<file path="src/rtl/pc_seq_unit.sv">
// ---------------------------------------------------------------------------
// pc_seq_unit
//   Program-counter sequencer for the fetch datapath. Holds the PC and decodes
//   the next PC for sequential, conditional relative branch, absolute jump,
//   call and return operations. A small return-address stack backs CALL/RET.
//
// Ports
//   CLOCK      in   rising-edge clock
//   CLEAR      in   synchronous active-high reset (priority over stall/op)
//   stall      in   1 = hold PC, stack pointer, stack and error flags
//   op         in   3'b000 SEQ, 001 BR, 010 JMP, 011 CALL, 100 RET, others SEQ
//   cond       in   branch condition, used by BR only
//   offset     in   signed branch displacement (OW bits)
//   target     in   absolute target for JMP/CALL
//   pc         out  current PC (registered)
//   pc_next    out  combinational next PC from decode (ignores stall)
//   ret_top    out  top-of-stack entry, 0 when the stack is empty
//   stk_empty  out  stack holds no entries
//   stk_full   out  stack holds DEPTH entries
//   err_ovf    out  sticky: CALL attempted while full
//   err_unf    out  sticky: RET attempted while empty
// ---------------------------------------------------------------------------
module pc_seq_unit #(
  parameter int              AW       = 8,
  parameter int              OW       = 6,
  parameter int              STEP     = 2,
  parameter int              DEPTH    = 4,
  parameter logic [AW-1:0]   RESET_PC = '0
) (
  input  logic          CLOCK,
  input  logic          CLEAR,
  input  logic          stall,
  input  logic [2:0]    op,
  input  logic          cond,
  input  logic [OW-1:0] offset,
  input  logic [AW-1:0] target,
  output logic [AW-1:0] pc,
  output logic [AW-1:0] pc_next,
  output logic [AW-1:0] ret_top,
  output logic          stk_empty,
  output logic          stk_full,
  output logic          err_ovf,
  output logic          err_unf
);

  localparam int SPW = $clog2(DEPTH + 1);
  localparam logic [SPW-1:0] SP_FULL = SPW'(DEPTH);

  localparam logic [2:0] OP_SEQ  = 3'b000;
  localparam logic [2:0] OP_BR   = 3'b001;
  localparam logic [2:0] OP_JMP  = 3'b010;
  localparam logic [2:0] OP_CALL = 3'b011;
  localparam logic [2:0] OP_RET  = 3'b100;

  logic [AW-1:0]  pc_q, pc_d;
  logic [SPW-1:0] sp_q, sp_d;
  logic           err_ovf_q, err_ovf_d;
  logic           err_unf_q, err_unf_d;

  logic [AW-1:0]  seq;
  logic [AW-1:0]  off_ext;
  logic           push;
  logic           pop;
  logic           full;
  logic           empty;

  // Packed view of all stack entries, assembled from the per-entry registers.
  logic [DEPTH-1:0][AW-1:0] stk_all;

  assign full  = (sp_q == SP_FULL);
  assign empty = (sp_q == '0);

  // Sign-extend the displacement; sums below wrap modulo 2^AW.
  assign off_ext = AW'($signed(offset));
  assign seq     = pc_q + AW'(STEP);

  // Top-of-stack read: entry sp-1, or zero when empty.
  always_comb begin
    ret_top = '0;
    for (int i = 0; i < DEPTH; i++) begin
      if (sp_q == SPW'(i + 1)) begin
        ret_top = stk_all[i];
      end
    end
  end

  // Next-PC decode. Independent of stall so the fetch stage can look ahead.
  always_comb begin
    pc_next = seq;
    case (op)
      OP_BR:   pc_next = cond ? (seq + off_ext) : seq;
      OP_JMP:  pc_next = target;
      OP_CALL: pc_next = full  ? seq : target;
      OP_RET:  pc_next = empty ? seq : ret_top;
      default: pc_next = seq;
    endcase
  end

  // Stack and state updates happen only on an unstalled edge.
  always_comb begin
    push      = !stall && (op == OP_CALL) && !full;
    pop       = !stall && (op == OP_RET)  && !empty;
    pc_d      = stall ? pc_q : pc_next;
    sp_d      = sp_q;
    if (push) begin
      sp_d = sp_q + 1'b1;
    end else if (pop) begin
      sp_d = sp_q - 1'b1;
    end
    err_ovf_d = err_ovf_q | (!stall && (op == OP_CALL) && full);
    err_unf_d = err_unf_q | (!stall && (op == OP_RET)  && empty);
  end

  always_ff @(posedge CLOCK) begin
    if (CLEAR) begin
      pc_q      <= RESET_PC;
      sp_q      <= '0;
      err_ovf_q <= 1'b0;
      err_unf_q <= 1'b0;
    end else begin
      pc_q      <= pc_d;
      sp_q      <= sp_d;
      err_ovf_q <= err_ovf_d;
      err_unf_q <= err_unf_d;
    end
  end

  // One register per stack entry. Contents need no reset: sp gates every read.
  // CLEAR blocks the push so a CALL issued with CLEAR leaves no trace.
  for (genvar gi = 0; gi < DEPTH; gi++) begin : g_stk
    logic [AW-1:0] ent_q, ent_d;

    always_comb begin
      ent_d = ent_q;
      if (push && !CLEAR && (sp_q == SPW'(gi))) begin
        ent_d = seq;
      end
    end

    always_ff @(posedge CLOCK) begin
      ent_q <= ent_d;
    end

    assign stk_all[gi] = ent_q;
  end

  assign pc        = pc_q;
  assign stk_empty = empty;
  assign stk_full  = full;
  assign err_ovf   = err_ovf_q;
  assign err_unf   = err_unf_q;

endmodule

</file>
<file path="config.mk">
export PLATFORM = asap7
export DESIGN_NAME = pc_seq_unit
export DESIGN_NICKNAME = d
export VERILOG_FILES = /design/src/rtl/pc_seq_unit.sv
export SDC_FILE = /design/constraint.sdc
export NUM_CORES = 1
export LEC_CHECK = 0
export BUFFER_PORTS_ARGS = -buffer_cell BUFx2_ASAP7_75t_R
export CORE_MARGIN = 1
export CORE_UTILIZATION = 40
export CORNER = WC
export CTS_BUF_LIST = BUFx8_ASAP7_75t_R BUFx16f_ASAP7_75t_R
export DETAILED_ROUTE_END_ITERATION = 8
export GPL_ROUTABILITY_DRIVEN = 0
export PLACE_DENSITY = 0.65
export RECOVER_POWER = 50
export SLEW_MARGIN = 20
export SYNTH_ARGS = -nofsm -noshare
export SYNTH_HDL_FRONTEND = slang
export SYNTH_SLANG_ARGS = --single-unit
</file>
<file path="constraint.sdc">
# times in ps, capacitances in fF
create_clock -name CLOCK -period 685 [get_ports CLOCK]
set_input_delay 68.5 -clock CLOCK [delete_from_list [all_inputs] [get_ports CLOCK]]
set_output_delay 68.5 -clock CLOCK [all_outputs]
set_load 1 [all_outputs]
</file>
<file path="asap7_excerpts/config.mk">
# Excerpt of asap7/config.mk
# A value set with ?= is a default, which the design's own settings replace.
export DONT_USE_CELLS          = *x1p*_ASAP7* *xp*_ASAP7*
export DONT_USE_CELLS          += SDF* ICG*
export MIN_ROUTING_LAYER       ?= M2
export MIN_CLK_ROUTING_LAYER   ?= M4
export MAX_ROUTING_LAYER       ?= M7
</file>
<file path="asap7_excerpts/tech.lef">
# Excerpt of asap7/lef/asap7_tech_1x_201209.lef
LAYER M2
  TYPE ROUTING ;
  DIRECTION HORIZONTAL ;
  WIDTH 0.018 ;
  PITCH 0.045 0.036 ;
END M2
LAYER M3
  TYPE ROUTING ;
  DIRECTION VERTICAL ;
  PITCH 0.036 ;
  WIDTH 0.018 ;
END M3
LAYER M4
  TYPE ROUTING ;
  DIRECTION HORIZONTAL ;
  PITCH 0.048 ;
  WIDTH 0.024 ;
END M4
LAYER M5
  TYPE ROUTING ;
  DIRECTION VERTICAL ;
  PITCH 0.048 ;
  WIDTH 0.024 ;
END M5
LAYER M6
  TYPE ROUTING ;
  DIRECTION HORIZONTAL ;
  PITCH 0.064 ;
  WIDTH 0.032 ;
END M6
LAYER M7
  TYPE ROUTING ;
  DIRECTION VERTICAL ;
  PITCH 0.064 ;
  WIDTH 0.032 ;
  TYPE ROUTING ;
  DIRECTION VERTICAL ;
END M7
# Excerpt of asap7/lef/asap7sc7p5t_28_R_1x_220121a.lef
SITE asap7sc7p5t
  CLASS CORE ;
  SIZE 0.054 BY 0.270 ;
END asap7sc7p5t
</file>
<file path="asap7_excerpts/setRC.tcl">
# Excerpt of asap7/setRC.tcl
# kohm/um and fF/um, for estimates until the routed wires are extracted.
set_layer_rc -layer M2 -resistance 4.62311E-02 -capacitance 1.84542E-01
set_layer_rc -layer M3 -resistance 3.63251E-02 -capacitance 1.53955E-01
set_layer_rc -layer M4 -resistance 2.03083E-02 -capacitance 1.89434E-01
set_layer_rc -layer M5 -resistance 1.93005E-02 -capacitance 1.71593E-01
set_layer_rc -layer M6 -resistance 1.18619E-02 -capacitance 1.76146E-01
set_layer_rc -layer M7 -resistance 1.25311E-02 -capacitance 1.47030E-01
set_wire_rc -signal -resistance 3.23151E-02 -capacitance 1.73323E-01
set_wire_rc -clock -resistance 5.13971E-02 -capacitance 1.44549E-01
</file>
<file path="asap7_excerpts/cells.lib">
/* Parts of the Liberty data used for synthesis and timing (excerpt, values as in the source). It
   holds, for a selection of cell families, the type with the most instances after synthesis (run
   1). It also covers part of the worst setup path after synthesis (run 1). Delay tables are given
   for some arcs of that path. Of an arc's conditions, only those that set its delay on the path are
   kept. All files have the units and conditions of the first. Other cells, attributes and tables
   are omitted. */
/* asap7/lib/NLDM/asap7sc7p5t_AO_RVT_SS_nldm_211120.lib.gz */
library (asap7sc7p5t_AO_RVT_SS_nldm_211120) {
  delay_model : table_lookup;
  capacitive_load_unit (1,ff);
  leakage_power_unit : "1pW";
  time_unit : "1ps";
  voltage_unit : "1V";
  nom_temperature : 100;
  nom_voltage : 0.63;
  operating_conditions (PVT_0P63V_100C) {
    process : 1;
    temperature : 100;
    voltage : 0.63;
  }
  cell (AO21x1_ASAP7_75t_R) {
    area : 0.08748;
    leakage_power () {
      value : 1595.57;
    }
    pin (Y) {
      direction : output;
      function : "(A1 * A2) + (B)";
    }
    pin (A1) {
      direction : input;
      capacitance : 0.514506;
    }
    pin (A2) {
      direction : input;
      capacitance : 0.528252;
    }
    pin (B) {
      direction : input;
      capacitance : 0.529141;
    }
  }
}
/* asap7/lib/NLDM/asap7sc7p5t_INVBUF_RVT_SS_nldm_220122.lib.gz */
library (asap7sc7p5t_INVBUF_RVT_SS_nldm_211120) {
  lu_table_template (delay_template_7x7_x1) {
    variable_1 : input_net_transition;
    variable_2 : total_output_net_capacitance;
  }
  cell (BUFx2_ASAP7_75t_R) {
    area : 0.0729;
    pin (Y) {
      direction : output;
      function : "A";
      timing () {
        related_pin : "A";
        timing_sense : positive_unate;
        timing_type : combinational;
        cell_rise (delay_template_7x7_x1) {
          index_1 ("5, 10, 20, 40, 80, 160, 320");
          index_2 ("1.44, 2.88, 5.76, 11.52, 23.04, 46.08, 92.16");
          values ( \
            "24.4071, 29.7048, 39.3654, 58.0474, 95.0163, 168.819, 316.285", \
            "26.3042, 31.6256, 41.1868, 59.9505, 96.839, 170.67, 318.201", \
            "29.897, 35.1704, 44.8399, 63.53, 100.531, 174.337, 321.807", \
            "36.702, 41.9959, 51.6744, 70.2806, 107.291, 181.112, 328.579", \
            "46.8935, 52.3365, 62.1418, 80.8792, 117.768, 191.583, 339.081", \
            "60.9308, 66.7068, 76.5867, 95.437, 132.318, 205.994, 353.48", \
            "79.8397, 86.3696, 96.8407, 115.442, 152.355, 226.391, 373.977" \
          );
        }
      }
    }
    pin (A) {
      direction : input;
      capacitance : 0.5065;
    }
  }
  cell (INVx1_ASAP7_75t_R) {
    area : 0.04374;
    leakage_power () {
      value : 707.158;
    }
    pin (Y) {
      direction : output;
      function : "!A";
    }
    pin (A) {
      direction : input;
      capacitance : 0.578766;
    }
  }
}
/* asap7/lib/NLDM/asap7sc7p5t_OA_RVT_SS_nldm_211120.lib.gz */
library (asap7sc7p5t_OA_RVT_SS_nldm_211120) {
  cell (OA21x2_ASAP7_75t_R) {
    area : 0.10206;
    leakage_power () {
      value : 2495.68;
    }
    pin (Y) {
      direction : output;
      function : "(A1 * B) + (A2 * B)";
    }
    pin (A1) {
      direction : input;
      capacitance : 0.513005;
    }
    pin (A2) {
      direction : input;
      capacitance : 0.542924;
    }
    pin (B) {
      direction : input;
      capacitance : 0.531608;
    }
  }
}
/* asap7/lib/NLDM/asap7sc7p5t_SEQ_RVT_SS_nldm_220123.lib */
library (asap7sc7p5t_SEQ_RVT_SS_nldm_220123) {
  cell (DFFHQNx1_ASAP7_75t_R) {
    area : 0.2916;
    leakage_power () {
      value : 3148.24;
    }
    pin (QN) {
      direction : output;
      function : "IQN";
    }
    pin (CLK) {
      direction : input;
      capacitance : 0.446638;
    }
    pin (D) {
      direction : input;
      capacitance : 0.524726;
    }
    ff (IQN,IQNN) {
      clocked_on : "CLK";
      next_state : "!D";
    }
  }
}
/* asap7/lib/NLDM/asap7sc7p5t_SIMPLE_RVT_SS_nldm_211120.lib.gz */
library (asap7sc7p5t_SIMPLE_RVT_SS_nldm_211120) {
  lu_table_template (delay_template_7x7_x1) {
    variable_1 : input_net_transition;
    variable_2 : total_output_net_capacitance;
  }
  cell (MAJx2_ASAP7_75t_R) {
    area : 0.13122;
    pin (Y) {
      direction : output;
      function : "(A * B) + (A * C) + (B * C)";
      timing () {
        related_pin : "B";
        timing_sense : positive_unate;
        timing_type : combinational;
        when : "(A * !C)";
        cell_fall (delay_template_7x7_x1) {
          index_1 ("5, 10, 20, 40, 80, 160, 320");
          index_2 ("1.44, 2.88, 5.76, 11.52, 23.04, 46.08, 92.16");
          values ( \
            "43.921, 49.368, 58.2613, 73.5999, 102.261, 158.441, 270.277", \
            "45.0051, 50.4437, 59.3336, 74.6846, 103.337, 159.528, 271.345", \
            "47.5183, 52.9743, 61.8522, 77.1974, 105.86, 162.059, 273.874", \
            "53.4708, 59.0112, 67.9076, 83.2399, 111.846, 168.111, 279.855", \
            "64.5474, 70.1343, 79.0378, 94.4607, 123.116, 179.303, 291.113", \
            "80.3838, 86.2804, 95.6662, 111.516, 140.665, 196.796, 308.564", \
            "101.605, 108.116, 117.802, 134.197, 163.484, 220.198, 332.171" \
          );
        }
      }
    }
    pin (A) {
      direction : input;
      capacitance : 0.55588;
    }
    pin (B) {
      direction : input;
      capacitance : 1.04623;
    }
    pin (C) {
      direction : input;
      capacitance : 0.882621;
    }
  }
  cell (NAND2x1_ASAP7_75t_R) {
    area : 0.08748;
    leakage_power () {
      value : 1019.9;
    }
    pin (Y) {
      direction : output;
      function : "(!A) + (!B)";
    }
    pin (A) {
      direction : input;
      capacitance : 0.924899;
    }
    pin (B) {
      direction : input;
      capacitance : 0.924444;
    }
  }
  cell (OR4x1_ASAP7_75t_R) {
    area : 0.10206;
    pin (Y) {
      direction : output;
      function : "(A) + (B) + (C) + (D)";
      timing () {
        related_pin : "D";
        timing_sense : positive_unate;
        timing_type : combinational;
        cell_fall (delay_template_7x7_x1) {
          index_1 ("5, 10, 20, 40, 80, 160, 320");
          index_2 ("0.72, 1.44, 2.88, 5.76, 11.52, 23.04, 46.08");
          values ( \
            "56.8821, 63.1783, 73.3117, 90.016, 119.582, 175.923, 287.422", \
            "57.9101, 64.2198, 74.318, 91.0416, 120.609, 176.954, 288.462", \
            "59.705, 66.0229, 76.118, 92.8381, 122.403, 178.752, 290.258", \
            "62.8918, 69.2171, 79.3043, 96.0238, 125.631, 181.93, 293.455", \
            "68.3739, 74.7798, 84.9038, 101.72, 131.353, 187.615, 299.114", \
            "75.2236, 81.9544, 92.5313, 109.861, 140.027, 196.596, 308.073", \
            "85.4376, 92.6479, 103.887, 121.816, 152.666, 209.758, 321.758" \
          );
        }
      }
    }
    pin (A) {
      direction : input;
      capacitance : 0.553988;
    }
    pin (B) {
      direction : input;
      capacitance : 0.50988;
    }
    pin (C) {
      direction : input;
      capacitance : 0.505853;
    }
    pin (D) {
      direction : input;
      capacitance : 0.524946;
    }
  }
}
</file>
Word level (Yosys, flattened, before mapping)
Index checks and enable logic that the tools add are counted.
{ "totals": {"ff_bits": 45, "latchBits": 0, "ram_bits": 0, "rom_bits": 0, "in_bits": 21, "out_inout_bits": 28, "word_cells": 49, "memories": 0} }
{ "op_classes": {"addsub": 4, "n_mul": 0, "n_div": 0, "magnitude_cmp": 0, "n_eq_ne": 8, "shift": 0, "muxes": 10, "n_bitwise": 2, "n_reduce_logical": 17} }
{ "op_table": {"columns": ["cell", "count"], "rows": [
  ["$mux W8", 7],
  ["$pmux W8 S4", 1],
  ["$eq A3 B2 Y1 const B", 4],
  ["$logic_and A1 B1 Y1", 11],
  ["$add A8 B2 Y8 const B", 1],
  ["$add A8 B8 Y8", 1],
  ["$eq A3 B1 Y1 const B", 2],
  ["$eq A3 B3 Y1 const B", 2],
  ["$mux W3", 2],
  ["$logic_not A1 Y1", 4],
  ["$add A3 B1 Y3 const B", 1],
  ["$logic_not A3 Y1", 1],
  ["$sub A3 B1 Y3 const B", 1],
  ["$or A1 B1 Y1", 2],
  ["$reduce_bool A2 Y1", 1]
]} }

Longest topological paths before layout
Gate-level depths: netlist (run 1).
{ "depth": {"word_depth": 7, "mapped_depth": 12, "ltp_nobuf": 11} }

Worst setup path before layout (run 1)
No wires, ideal clock.
{ "synth_path": {"path_type": "register to output", "from": "register pc_q[1], in the netlist pc[1]", "to": "output pc_next[6]", "t_arrival_ps": 574.0, "setup_slack_ps": 42.5, "stages_incl_launch_ff": 11, "n_path_buf": 1, "cell_sequence": "DFFHQNx1 > BUFx2 > INVx1 > FAx1 > INVx1 > MAJx2 > AOI221x1 > MAJx2 > AOI211x1 > OA211x2 > OR4x1"} }
{ "synth_via": {"elab_chain_len": 4, "elab_cells_between_ends": 6} }
{ "synth_rtl": {"columns": ["item", "line", "rtl"], "rows": [
  ["from (decl)", "55", "logic [AW-1:0] pc_q, pc_d;"],
  ["from (signal assigned)", "121", "pc_q <= pc_d;"],
  ["$add A8 B2 Y8 *", "75", "assign seq = pc_q + AW'(STEP);"],
  ["$add A8 B8 Y8", "91", "OP_BR: pc_next = cond ? (seq + off_ext) : seq;"],
  ["$mux W8", "91", null],
  ["$pmux W8 S4 *", "90", "case (op)"],
  ["to (decl)", "38", "output logic [AW-1:0] pc_next,"]
]} }
Mark *: on every way between the ends. The rest lies on a longest branch, timed or not.

Worst setup path in the final report (run 1)
{ "layout_path": {"from": "register pc_q[0], in the netlist pc[0]", "to": "output pc_next[6]"} }
The elaborated chain is that of the path after synthesis.

Cells and area after synthesis (run 1), for the excerpt's cell types
{ "synth_cells_by_type": {"columns": ["cell_type", "count", "total_area_um2"], "rows": [
  ["DFFHQNx1", 45, 13.122],
  ["INVx1", 38, 1.662],
  ["NAND2x1", 33, 2.887],
  ["OA21x2", 28, 2.858],
  ["AO21x1", 27, 2.362],
  ["BUFx2", 21, 1.531],
  ["OR4x1", 5, 0.510],
  ["MAJx2", 3, 0.394],
  ["other types (36)", 153, 18.662],
  ["total", 353, 43.988]
]} }

Slew, load and delay along the worst setup path after synthesis (run 1)
No wires, ideal clock.
{ "synth_launch": {"path_type": "register to output", "launch_clk_at_ps": 0.0} }
{ "synth_arcs": {"columns": ["cell_type", "arc", "edges", "input_slew_ps", "output_load_fF", "arc_delay_ps"], "rows": [
  ["DFFHQNx1", "CLK->QN", "rise->rise", 0.0, 2.57, 84.5],
  ["BUFx2", "A->Y", "rise->rise", 54.5, 6.76, 58.7],
  ["INVx1", "A->Y", "rise->fall", 53.8, 2.84, 35.8],
  ["FAx1", "B->CON", "fall->rise", 39.7, 2.38, 62.9],
  ["INVx1", "A->Y", "rise->fall", 99.1, 2.44, 44.0],
  ["MAJx2", "B->Y", "fall->fall", 47.4, 0.78, 53.0],
  ["AOI221x1", "A2->Y", "fall->rise", 16.0, 1.74, 33.8],
  ["MAJx2", "C->Y", "rise->rise", 53.9, 1.36, 45.4],
  ["AOI211x1", "A2->Y", "rise->fall", 19.7, 1.68, 34.1],
  ["OA211x2", "A1->Y", "fall->fall", 51.2, 1.35, 59.0],
  ["OR4x1", "D->Y", "fall->fall", 24.0, 1.00, 62.8]
]} }
{ "synth_capture": {"t_arrival_ps": 574.0, "required_time_ps": 616.5, "setup_slack_ps": 42.5} }

==> results of run 1 <==
==> area by class of cell <==
cell class | count | area [um2]
Clock inverter | 2 | 0.175
Sequential cell | 45 | 13.1
Multi-Input combinational cell | 238 | 26.3
Inverter | 40 | 1.85
Clock buffer | 6 | 1.20
Tap cell | 76 | 2.22
Fill cell | 544 | 57.2
Timing Repair Buffer | 66 | 4.91
==> report_power, final <==
part | switching, mW | total, mW | internal [mW]
Clock | 0.0228 | 0.0513 | 0.0284
Combinational | 0.0220 | 0.0501 | 0.0277
Sequential | 0.00515 | 0.0771 | 0.0718
Total | 0.0500 | 0.178 | 0.128
==> registers in the layout (all words and copies together) (netlist names) <==
signal,flops
err_ovf,1
err_unf,1
g_stk.ent_q,32
pc,8
sp_q,3
==> worst min path at each step <==
stage,slack [ps],to,depth (start not counted),start
3_5_place_dp,97,g_stk[1].ent_q[0]$_DFFE_PP_,2,g_stk[1].ent_q[0]$_DFFE_PP_
2_1_floorplan,63,err_ovf$_SDFF_PP0_,1,CLEAR
3_3_place_gp,97,g_stk[3].ent_q[7]$_DFFE_PP_,2,g_stk[3].ent_q[7]$_DFFE_PP_
5_1_grt,23,err_ovf$_SDFF_PP0_,2,CLEAR
6_report,22,err_ovf$_SDFF_PP0_,2,CLEAR
4_1_cts,22,err_ovf$_SDFF_PP0_,2,CLEAR
==> cell families (layout without fill, tap and decap cells) <==
family | after synthesis | count (layout)
AO/OA/AOI/OAI | 110 | 110
AND/OR/NAND/NOR | 109 | 109
buffers and inverters | 70 | 114
flip-flops | 45 | 45
XOR/XNOR | 14 | 14
adder cells (fa/ha/maj) | 5 | 5
==> through the flow <==
stage	hold WS (ps)	total power, mW	util	worst slack [ps]	setup TNS [ps]
after floorplan	63.4	0.119	-	42.5	0
after global placement	96.8	0.127	0.445	40.8	0
after detailed placement	97.0	0.127	0.445	37.3	0
after CTS	21.8	0.178	0.463	-4.08	-8.62
after global routing	22.9	0.184	0.465	-26.8	-106
final	22.4	0.178	0.465	-9.99	-11.5
==> cells in the final DEF, fill, tap and decap left out, types with 7 or more instances in the layout <==
master,n
AND2x2,14
AND3x1,12
AO21x1,27
AO222x2,7
AO32x1,7
BUFx2,59
BUFx3,7
DFFHQNx1,45
INVx1,39
NAND2x1,33
NOR2x1,15
OA211x2,9
OA21x2,28
OAI21x1,7
OR3x1,10
XNOR2x2,11
==> what timing repair did <==
item | in CTS | in global routing
setup endpoints to repair | 3 | 4
pin swaps | 9 | 9
setup buffers | 6 | 4
resized for setup | 4 | 2
==> per-layer routing <==
metal | track usage | part of all wire
M7 | 0 | 0
M6 | 0 | 0
M5 | 0.0195 | 0.032
M4 | 0.0220 | 0.089
M3 | 0.150 | 0.47
M2 | 0.190 | 0.41
==> critical path: cells and delay by family, from the launching register on <==
kind            cells  cell delay, ps
compound gates      3              94
fa+ha+maj           2             102
buf+inv             3             104
flops               1              84
simple gates        4             170
==> results.json, run 1 <==
{
  "path_clk_slew_ps": 28,
  "synth_cell_types": 44,
  "syn_to_final_growth_pct": 13.1,
  "grt_max_degree": 18,
  "n_antenna_cell": 0,
  "cts_sinks": 45,
  "worst_pin_slew_ps": 172,
  "wl_m3_um": 465,
  "r2r_cells": 13,
  "synth_xor_area_frac": 0.0514,
  "viasPerCell": 7.36,
  "min_period_ps": 695,
  "relSlewSlack": 0.462,
  "drc": 0,
  "firstDrtPassIters": 6,
  "synthAdderAreaFrac": 0.0182,
  "max_freq_ghz": 1.44,
  "synth_nets": 376,
  "hold_viol": 0,
  "synth-compound-area-share": 0.296,
  "yosys_warnings": 1,
  "placed_cells": 455,
  "synth-simple-area-share": 0.233,
  "cp-startpoint": "pc[0]$_SDFFE_PP0N_",
  "ios": 49,
  "root_buffer": "BUFx8",
  "r2r_end": "pc[3]$_SDFFE_PP0N_",
  "yosys_most_used_dff": "DFFHQNx1",
  "crit_path_end": "pc_next[6]",
  "ff2ff_setup_slack_ps": 82,
  "hold_path_class": "in2reg",
  "dr_wl_m4_um": 88,
  "place_hpwl_um": 741,
  "status": "complete, but fails checks",
  "vias": 3481,
  "setup.worst_path.class": "reg2out",
  "wirelength_m2_um": 407,
  "syn_area_um2": 44.0,
  "violations": "negative setup slack",
  "grt_use_total": 0.0782,
  "io_buffers": 48,
  "grt_pass1_vias": 3067,
  "path_common_cell": "BUFx3",
  "dieArea_um2": 156,
  "syn_avg_cell_area_um2": 0.125,
  "die_h_um": 12.5,
  "syn_inst": 353,
  "ir_drop_mv": 2.00,
  "drive_above_1_share": 0.421,
  "core_area_um2": 107,
  "worstPathCellList": "INVx1 -> NAND2x1 -> FAx1 -> BUFx3 -> OAI21x1 -> AO32x1 -> AOI221x1 -> MAJx2 -> AND4x1 -> NOR3x1 -> OR4x1 -> BUFx3",
  "cp.arrival_ps": 626,
  "synth_top_area_cell": "DFFHQNx1",
  "timing.final.ws_setup_ps": -9.99,
  "cp_slowest_cell": "DFFHQNx1",
  "synth_commonest_cells": "DFFHQNx1, INVx1, NAND2x1",
  "synth_seq_cells": 45,
  "rows": 38,
  "yosysSeqAreaShare": 0.298,
  "fin_nets": 419,
  "placed_area_um2": 47.6,
  "cts_tree": "built",
  "cp-start-kind": "register",
  "cts-buffers-inserted": 5,
  "synth_comb_area_leader": "compound AO/OA/AOI/OAI gates",
  "final-instance-count-excl-fill": 473,
  "grt-ovfl-total": 0,
  "period_share": 1.01,
  "wl_um": 993,
  "grt_setup_unrepaired": "true",
  "chipWidth_um": 12.5,
  "routedWlPerCell_um": 2.10,
  "htree_levels": 2,
  "power_leakage_nw": 624,
  "clock_skew_ps": 4.56,
  "ys_top_cells_by_area": "DFFHQNx1, NAND2x1, OA21x2, AO21x1, XNOR2x2",
  "drt_iter0_drc": 117,
  "endpoint_kind": "primary output",
  "post-route-cell-area_um2": 49.7,
  "async_flop_share": 0,
  "synth.most_common_cell": "DFFHQNx1",
  "hold_buffers": 0,
  "antenna_left": 0,
  "setup_viol": 2,
  "crit_fanout": 3,
  "power.density_nw_per_um2": 3590,
  "cp.required_ps": 617,
  "clk_latency_ps": 71,
  "max_stage_delay_ps": 84,
  "timing.rr.start": "pc[0]$_SDFFE_PP0N_",
  "synth_top_area_frac": 0.298,
  "start_util": 0.411,
  "grt_pass1_wl_um": 1530,
  "max-cap-violations": 0,
  "maxSlewViolCount": 0,
  "cts_buffer_depth": 2
}
No activity file was read; power rests on OpenSTA's default activity.
==> run 2, diff against run 1 <==
==> constraint.sdc (replaced) <==
# times in ps, capacitances in fF
create_clock -name CLOCK -period 800 [get_ports CLOCK]
set_input_delay 80 -clock CLOCK [delete_from_list [all_inputs] [get_ports CLOCK]]
set_output_delay 80 -clock CLOCK [all_outputs]
set_load 1 [all_outputs]
==> results.json, run 2 (synthesized netlist as in run 1, its figures left out) <==
{
  "status": "finished clean",
  "r2r_end": "pc[4]$_SDFFE_PP0N_",
  "hold_buffers": 0,
  "cts_buffer_depth": 2,
  "dieArea_um2": 156,
  "clock_skew_ps": 3.69,
  "final_cell_mix": "BUFx2, DFFHQNx1, INVx1",
  "multiInputGateArea_um2": 26.2,
  "clk_latency_ps": 68,
  "grt-ovfl-total": 0,
  "wl_um": 972,
  "whs_endpoint": "err_ovf$_SDFF_PP0_",
  "hold_path_class": "in2reg",
  "period_share": 0.949,
  "largest_register_ffs": 32,
  "ff2ff_setup_slack_ps": 168,
  "chipWidth_um": 12.5,
  "worst_pin_slew_ps": 199,
  "wl_m3_um": 467,
  "cts_sinks": 45,
  "wirelength_m2_um": 393,
  "drt_iter0_drc": 74,
  "cp_top_family": "adder cells",
  "cp.arrival_ps": 679,
  "routedWlPerCell_um": 2.13,
  "power.density_nw_per_um2": 2990,
  "cts-buffers-inserted": 5,
  "grt_pass1_vias": 3057,
  "critical_path_depth": 11,
  "min_period_ps": 759,
  "tns_ps": 0,
  "placed_area_um2": 47.2,
  "place_hpwl_um": 740,
  "fin_total_pwr_uw": 144,
  "setup_viol": 0,
  "dp_slack_ps": 98.5,
  "timing.rr.start": "sp_q[1]$_SDFFE_PP0P_",
  "antenna_left": 0,
  "vias": 3407,
  "dr_wl_m4_um": 86,
  "htree_levels": 2,
  "max-cap-violations": 0,
  "syn_to_final_growth_pct": 9.31,
  "layout_commonest_cell": "BUFx2",
  "timing.final.ws_setup_ps": 41.1,
  "nFillCells": 553,
  "setup.worst_path.class": "reg2out",
  "die_h_um": 12.5,
  "drive_above_1_share": 0.387,
  "register_area_um2": 13.1,
  "cts_resized": 0,
  "maxSlewViolCount": 0,
  "ir_drop_mv": 1.56,
  "finish.utilization": 0.450,
  "core_area_um2": 107,
  "top_layer": "M5",
  "whs_path_depth": 2,
  "path_clk_slew_ps": 25,
  "grt_max_degree": 18,
  "hold_viol": 0,
  "viasPerCell": 7.47,
  "cts_tree": "built",
  "power_leakage_nw": 584,
  "rows": 38,
  "grt_use_total": 0.0767,
  "post-route-cell-area_um2": 48.1,
  "relSlewSlack": 0.379,
  "r2r_cells": 9,
  "path_common_cell": "MAJx2",
  "cp-start-kind": "register",
  "cp_num_buf_inv": 3,
  "start_util": 0.411,
  "cts_setup_buffers": 0,
  "grt_setup_unrepaired": "false",
  "hold_start": "CLEAR",
  "endpoint_kind": "primary output",
  "crit_fanout": 7,
  "io_buffers": 48,
  "drc": 0,
  "firstDrtPassIters": 4,
  "cp.required_ps": 720,
  "cp_slowest_cell": "DFFHQNx1",
  "fin_nets": 403,
  "root_buffer": "BUFx8",
  "max_freq_ghz": 1.32,
  "ios": 49,
  "max_flop_register": "g_stk.ent_q",
  "n_antenna_cell": 0,
  "grt_pass1_wl_um": 1510,
  "worstPathCellList": "INVx2 -> NAND2x1 -> FAx1 -> INVx1 -> MAJx2 -> AOI221x1 -> MAJx2 -> AOI211x1 -> OA211x2 -> OR4x1 -> BUFx2",
  "max_stage_delay_ps": 103
}
==> run 2: cell count changes in the layout (fill, tap and decap cells not counted) <==
cell     previous run  this run
INVx3               1         0
OR4x1               4         5
BUFx3               7         0
INVx2               0         1
INVx8               1         0
OR4x2               1         0
BUFx2              59        50
INVx5               1         0
INVx1              39        40
AO22x1              1         2
BUFx8               5         6
AO22x2              1         0
BUFx16f             1         0
==> run 2: area by class of cell <==
type,instances,share of cell area
clock buffers,6,0.0218
clock inverters,1,0.000910
inverters,40,0.0367
multi-input cells,238,0.546
flip-flops and latches,45,0.273
well taps,76,0.0461
repair buffers,50,0.0758
==> run 2: how the worst max path moves through the flow <==
stage | start | to | slack (ps)
after floorplan | pc[1]$_SDFFE_PP0N_ | pc_next[6] | 146
after global routing | pc[0]$_SDFFE_PP0N_ | pc_next[6] | 14
after global placement | pc[0]$_SDFFE_PP0N_ | pc_next[6] | 108
after detailed placement | pc[0]$_SDFFE_PP0N_ | pc_next[6] | 98
final | pc[0]$_SDFFE_PP0N_ | pc_next[6] | 41
after CTS | pc[0]$_SDFFE_PP0N_ | pc_next[6] | 19
==> run 2: routing by layer <==
| layer | GRT usage | up-vias |
|---|---|---|
| M1 | - | 1281 |
| M2 | 0.191 | 1862 |
| M3 | 0.149 | 225 |
| M4 | 0.0168 | 39 |
| M5 | 0.0162 | 0 |
| M6 | 0 | 0 |
| M7 | 0 | - |
==> run 2: where the power goes <==
part / total, mW / leakage (nW) / switching, mW / internal, mW
combinational: 0.0409 / 428 / 0.0183 / 0.0221
clock: 0.0369 / 20.2 / 0.0167 / 0.0201
sequential: 0.0661 / 135 / 0.00442 / 0.0616
==> run 2: metrics by stage <==
step	cells	hold slack, ps
final	456	34.3
after floorplan	353	74.9
after CTS	456	33.5
after global routing	456	34.6
after global placement	449	96.2
after detailed placement	449	96.1
==> run 2: worst reg2reg max path: cells and delay by family (launching register included) <==
family                 cells  stage delay [ps]
AND/OR/NAND/NOR            4              188
AO/OA/AOI/OAI              3              185
buffers and inverters      2              137
flip-flops                 1              117
==> run 3, diff against run 2 <==
==> constraint.sdc (replaced) <==
# times in ps, capacitances in fF
create_clock -name CLOCK -period 800 [get_ports CLOCK]
set_input_delay 160 -clock CLOCK [delete_from_list [all_inputs] [get_ports CLOCK]]
set_output_delay 160 -clock CLOCK [all_outputs]
set_load 1 [all_outputs]
==> results.json, run 3 (synthesized netlist as in run 1, its figures left out) <==
{
  "status": "finished clean",
  "power_leakage_nw": 605,
  "path_clk_slew_ps": 25,
  "endpoint_kind": "primary output",
  "clk_latency_ps": 69,
  "hold_viol": 0,
  "min_period_ps": 789,
  "setup.worst_path.class": "reg2out",
  "final_cell_mix": "BUFx2, DFFHQNx1, INVx1",
  "period_share": 0.987,
  "timing.final.ws_setup_ps": 10.6,
  "setup_viol": 0,
  "worstPathCellList": "BUFx2 -> NAND2x2 -> OR2x2 -> INVx8 -> AO221x1 -> OR2x2 -> AO222x2 -> OR3x2 -> BUFx2",
  "grt_use_total": 0.0776,
  "root_buffer": "BUFx8",
  "placed_area_um2": 47.5,
  "cts_sinks": 45,
  "grt_pass1_vias": 2989,
  "drc": 0,
  "core_area_um2": 107,
  "clock_skew_ps": 3.32,
  "drive_above_1_share": 0.407,
  "timing.rr.start": "sp_q[1]$_SDFFE_PP0P_",
  "crit_fanout": 9,
  "rows": 38,
  "final-instance-count-excl-fill": 467,
  "r2r_cells": 7,
  "max_stage_delay_ps": 117,
  "vias": 3389,
  "hold_slack_ps": 97.3,
  "dieArea_um2": 156,
  "grt-ovfl-total": 0,
  "syn_to_final_growth_pct": 11.1,
  "nFillCells": 569,
  "antenna_left": 0,
  "firstDrtPassIters": 4,
  "max-cap-violations": 0,
  "cts_tree": "built",
  "cp.arrival_ps": 629,
  "grt_pass1_wl_um": 1520,
  "grt_setup_unrepaired": "true",
  "largest_register_ffs": 32,
  "grt_max_degree": 18,
  "cp.required_ps": 640,
  "start_util": 0.411,
  "cts-buffers-inserted": 5,
  "fin_total_pwr_uw": 143,
  "io_buffers": 48,
  "finish.utilization": 0.457,
  "power.density_nw_per_um2": 2920,
  "dp_slack_ps": 8.78,
  "n_antenna_cell": 0,
  "ir_drop_mv": 1.44,
  "hold_path_class": "reg2reg",
  "htree_levels": 2,
  "placed_cells": 454,
  "die_h_um": 12.5,
  "fin_nets": 413,
  "wl_um": 979,
  "post-route-cell-area_um2": 48.9,
  "relSlewSlack": 0.378,
  "ios": 49,
  "viasPerCell": 7.26,
  "layout_commonest_cell": "BUFx2",
  "max_flop_register": "g_stk.ent_q",
  "chipWidth_um": 12.5,
  "r2r_end": "g_stk[0].ent_q[4]$_DFFE_PP_",
  "drt_iter0_drc": 91,
  "cp-start-kind": "register",
  "worst_pin_slew_ps": 199,
  "cp_slowest_cell": "DFFHQNx1",
  "tns_ps": 0,
  "crit_path_end": "pc_next[4]",
  "cp-startpoint": "sp_q[1]$_SDFFE_PP0P_",
  "max_freq_ghz": 1.27,
  "maxSlewViolCount": 0,
  "cts_buffer_depth": 2,
  "place_hpwl_um": 736,
  "routedWlPerCell_um": 2.10,
  "ff2ff_setup_slack_ps": 177
}
[run 3: cell types whose count changed in the layout (fill, tap and decap cells not counted), sizes merged]
cell / change
BUF: +9
INV: +2
[run 3: layer usage]
| layer | up-vias | track usage | routed length, um |
|---|---|---|---|
| M1 | 1302 | - | - |
| M2 | 1841 | 0.189 | 396 |
| M3 | 209 | 0.150 | 464 |
| M4 | 37 | 0.0207 | 86 |
| M5 | 0 | 0.0192 | 31 |
| M6 | 0 | 0 | 0 |
| M7 | - | 0 | 0 |
[run 3: report_power, final]
group          internal (mW)  switching, mW  total, mW
Sequential            0.0615        0.00436     0.0660
Combinational         0.0228         0.0186     0.0419
Clock                 0.0174         0.0173     0.0346
[run 3: final cells by class]
| type | instances | area (um2) | share of cell area |
|---|---|---|---|
| clock buffers | 5 | 0.875 | 0.0179 |
| clock inverters | 3 | 0.160 | 0.00328 |
| inverters | 40 | 1.87 | 0.0382 |
| multi-input cells | 238 | 26.2 | 0.537 |
| flip-flops and latches | 45 | 13.1 | 0.268 |
| well taps | 76 | 2.22 | 0.0453 |
| repair buffers | 60 | 4.40 | 0.0901 |
[run 3: worst min-delay path by stage]
stage	from	end	depth (start not counted)
2_1_floorplan	g_stk[0].ent_q[2]$_DFFE_PP_	g_stk[0].ent_q[2]$_DFFE_PP_	2
3_3_place_gp	g_stk[0].ent_q[5]$_DFFE_PP_	g_stk[0].ent_q[5]$_DFFE_PP_	2
3_5_place_dp	g_stk[0].ent_q[2]$_DFFE_PP_	g_stk[0].ent_q[2]$_DFFE_PP_	2
4_1_cts	g_stk[0].ent_q[6]$_DFFE_PP_	g_stk[0].ent_q[6]$_DFFE_PP_	2
5_1_grt	g_stk[0].ent_q[2]$_DFFE_PP_	g_stk[0].ent_q[2]$_DFFE_PP_	2
6_report	g_stk[0].ent_q[2]$_DFFE_PP_	g_stk[0].ent_q[2]$_DFFE_PP_	2
[run 3: critical path, delay by kind of cell, from the launching register on]
family	cells	cell delay (ps)
compound gates	2	124
buf+inv	3	120
flops	1	117
simple gates	4	195
[run 3: what timing repair did]
| item | 4_1_cts | 5_1_grt |
|---|---|---|
| resized for setup | 0 | 1 |
| hold buffers | 0 | 0 |
| setup endpoints to repair | 1 | 3 |
| setup buffers | 1 | 4 |
| pin swaps | 0 | 7 |
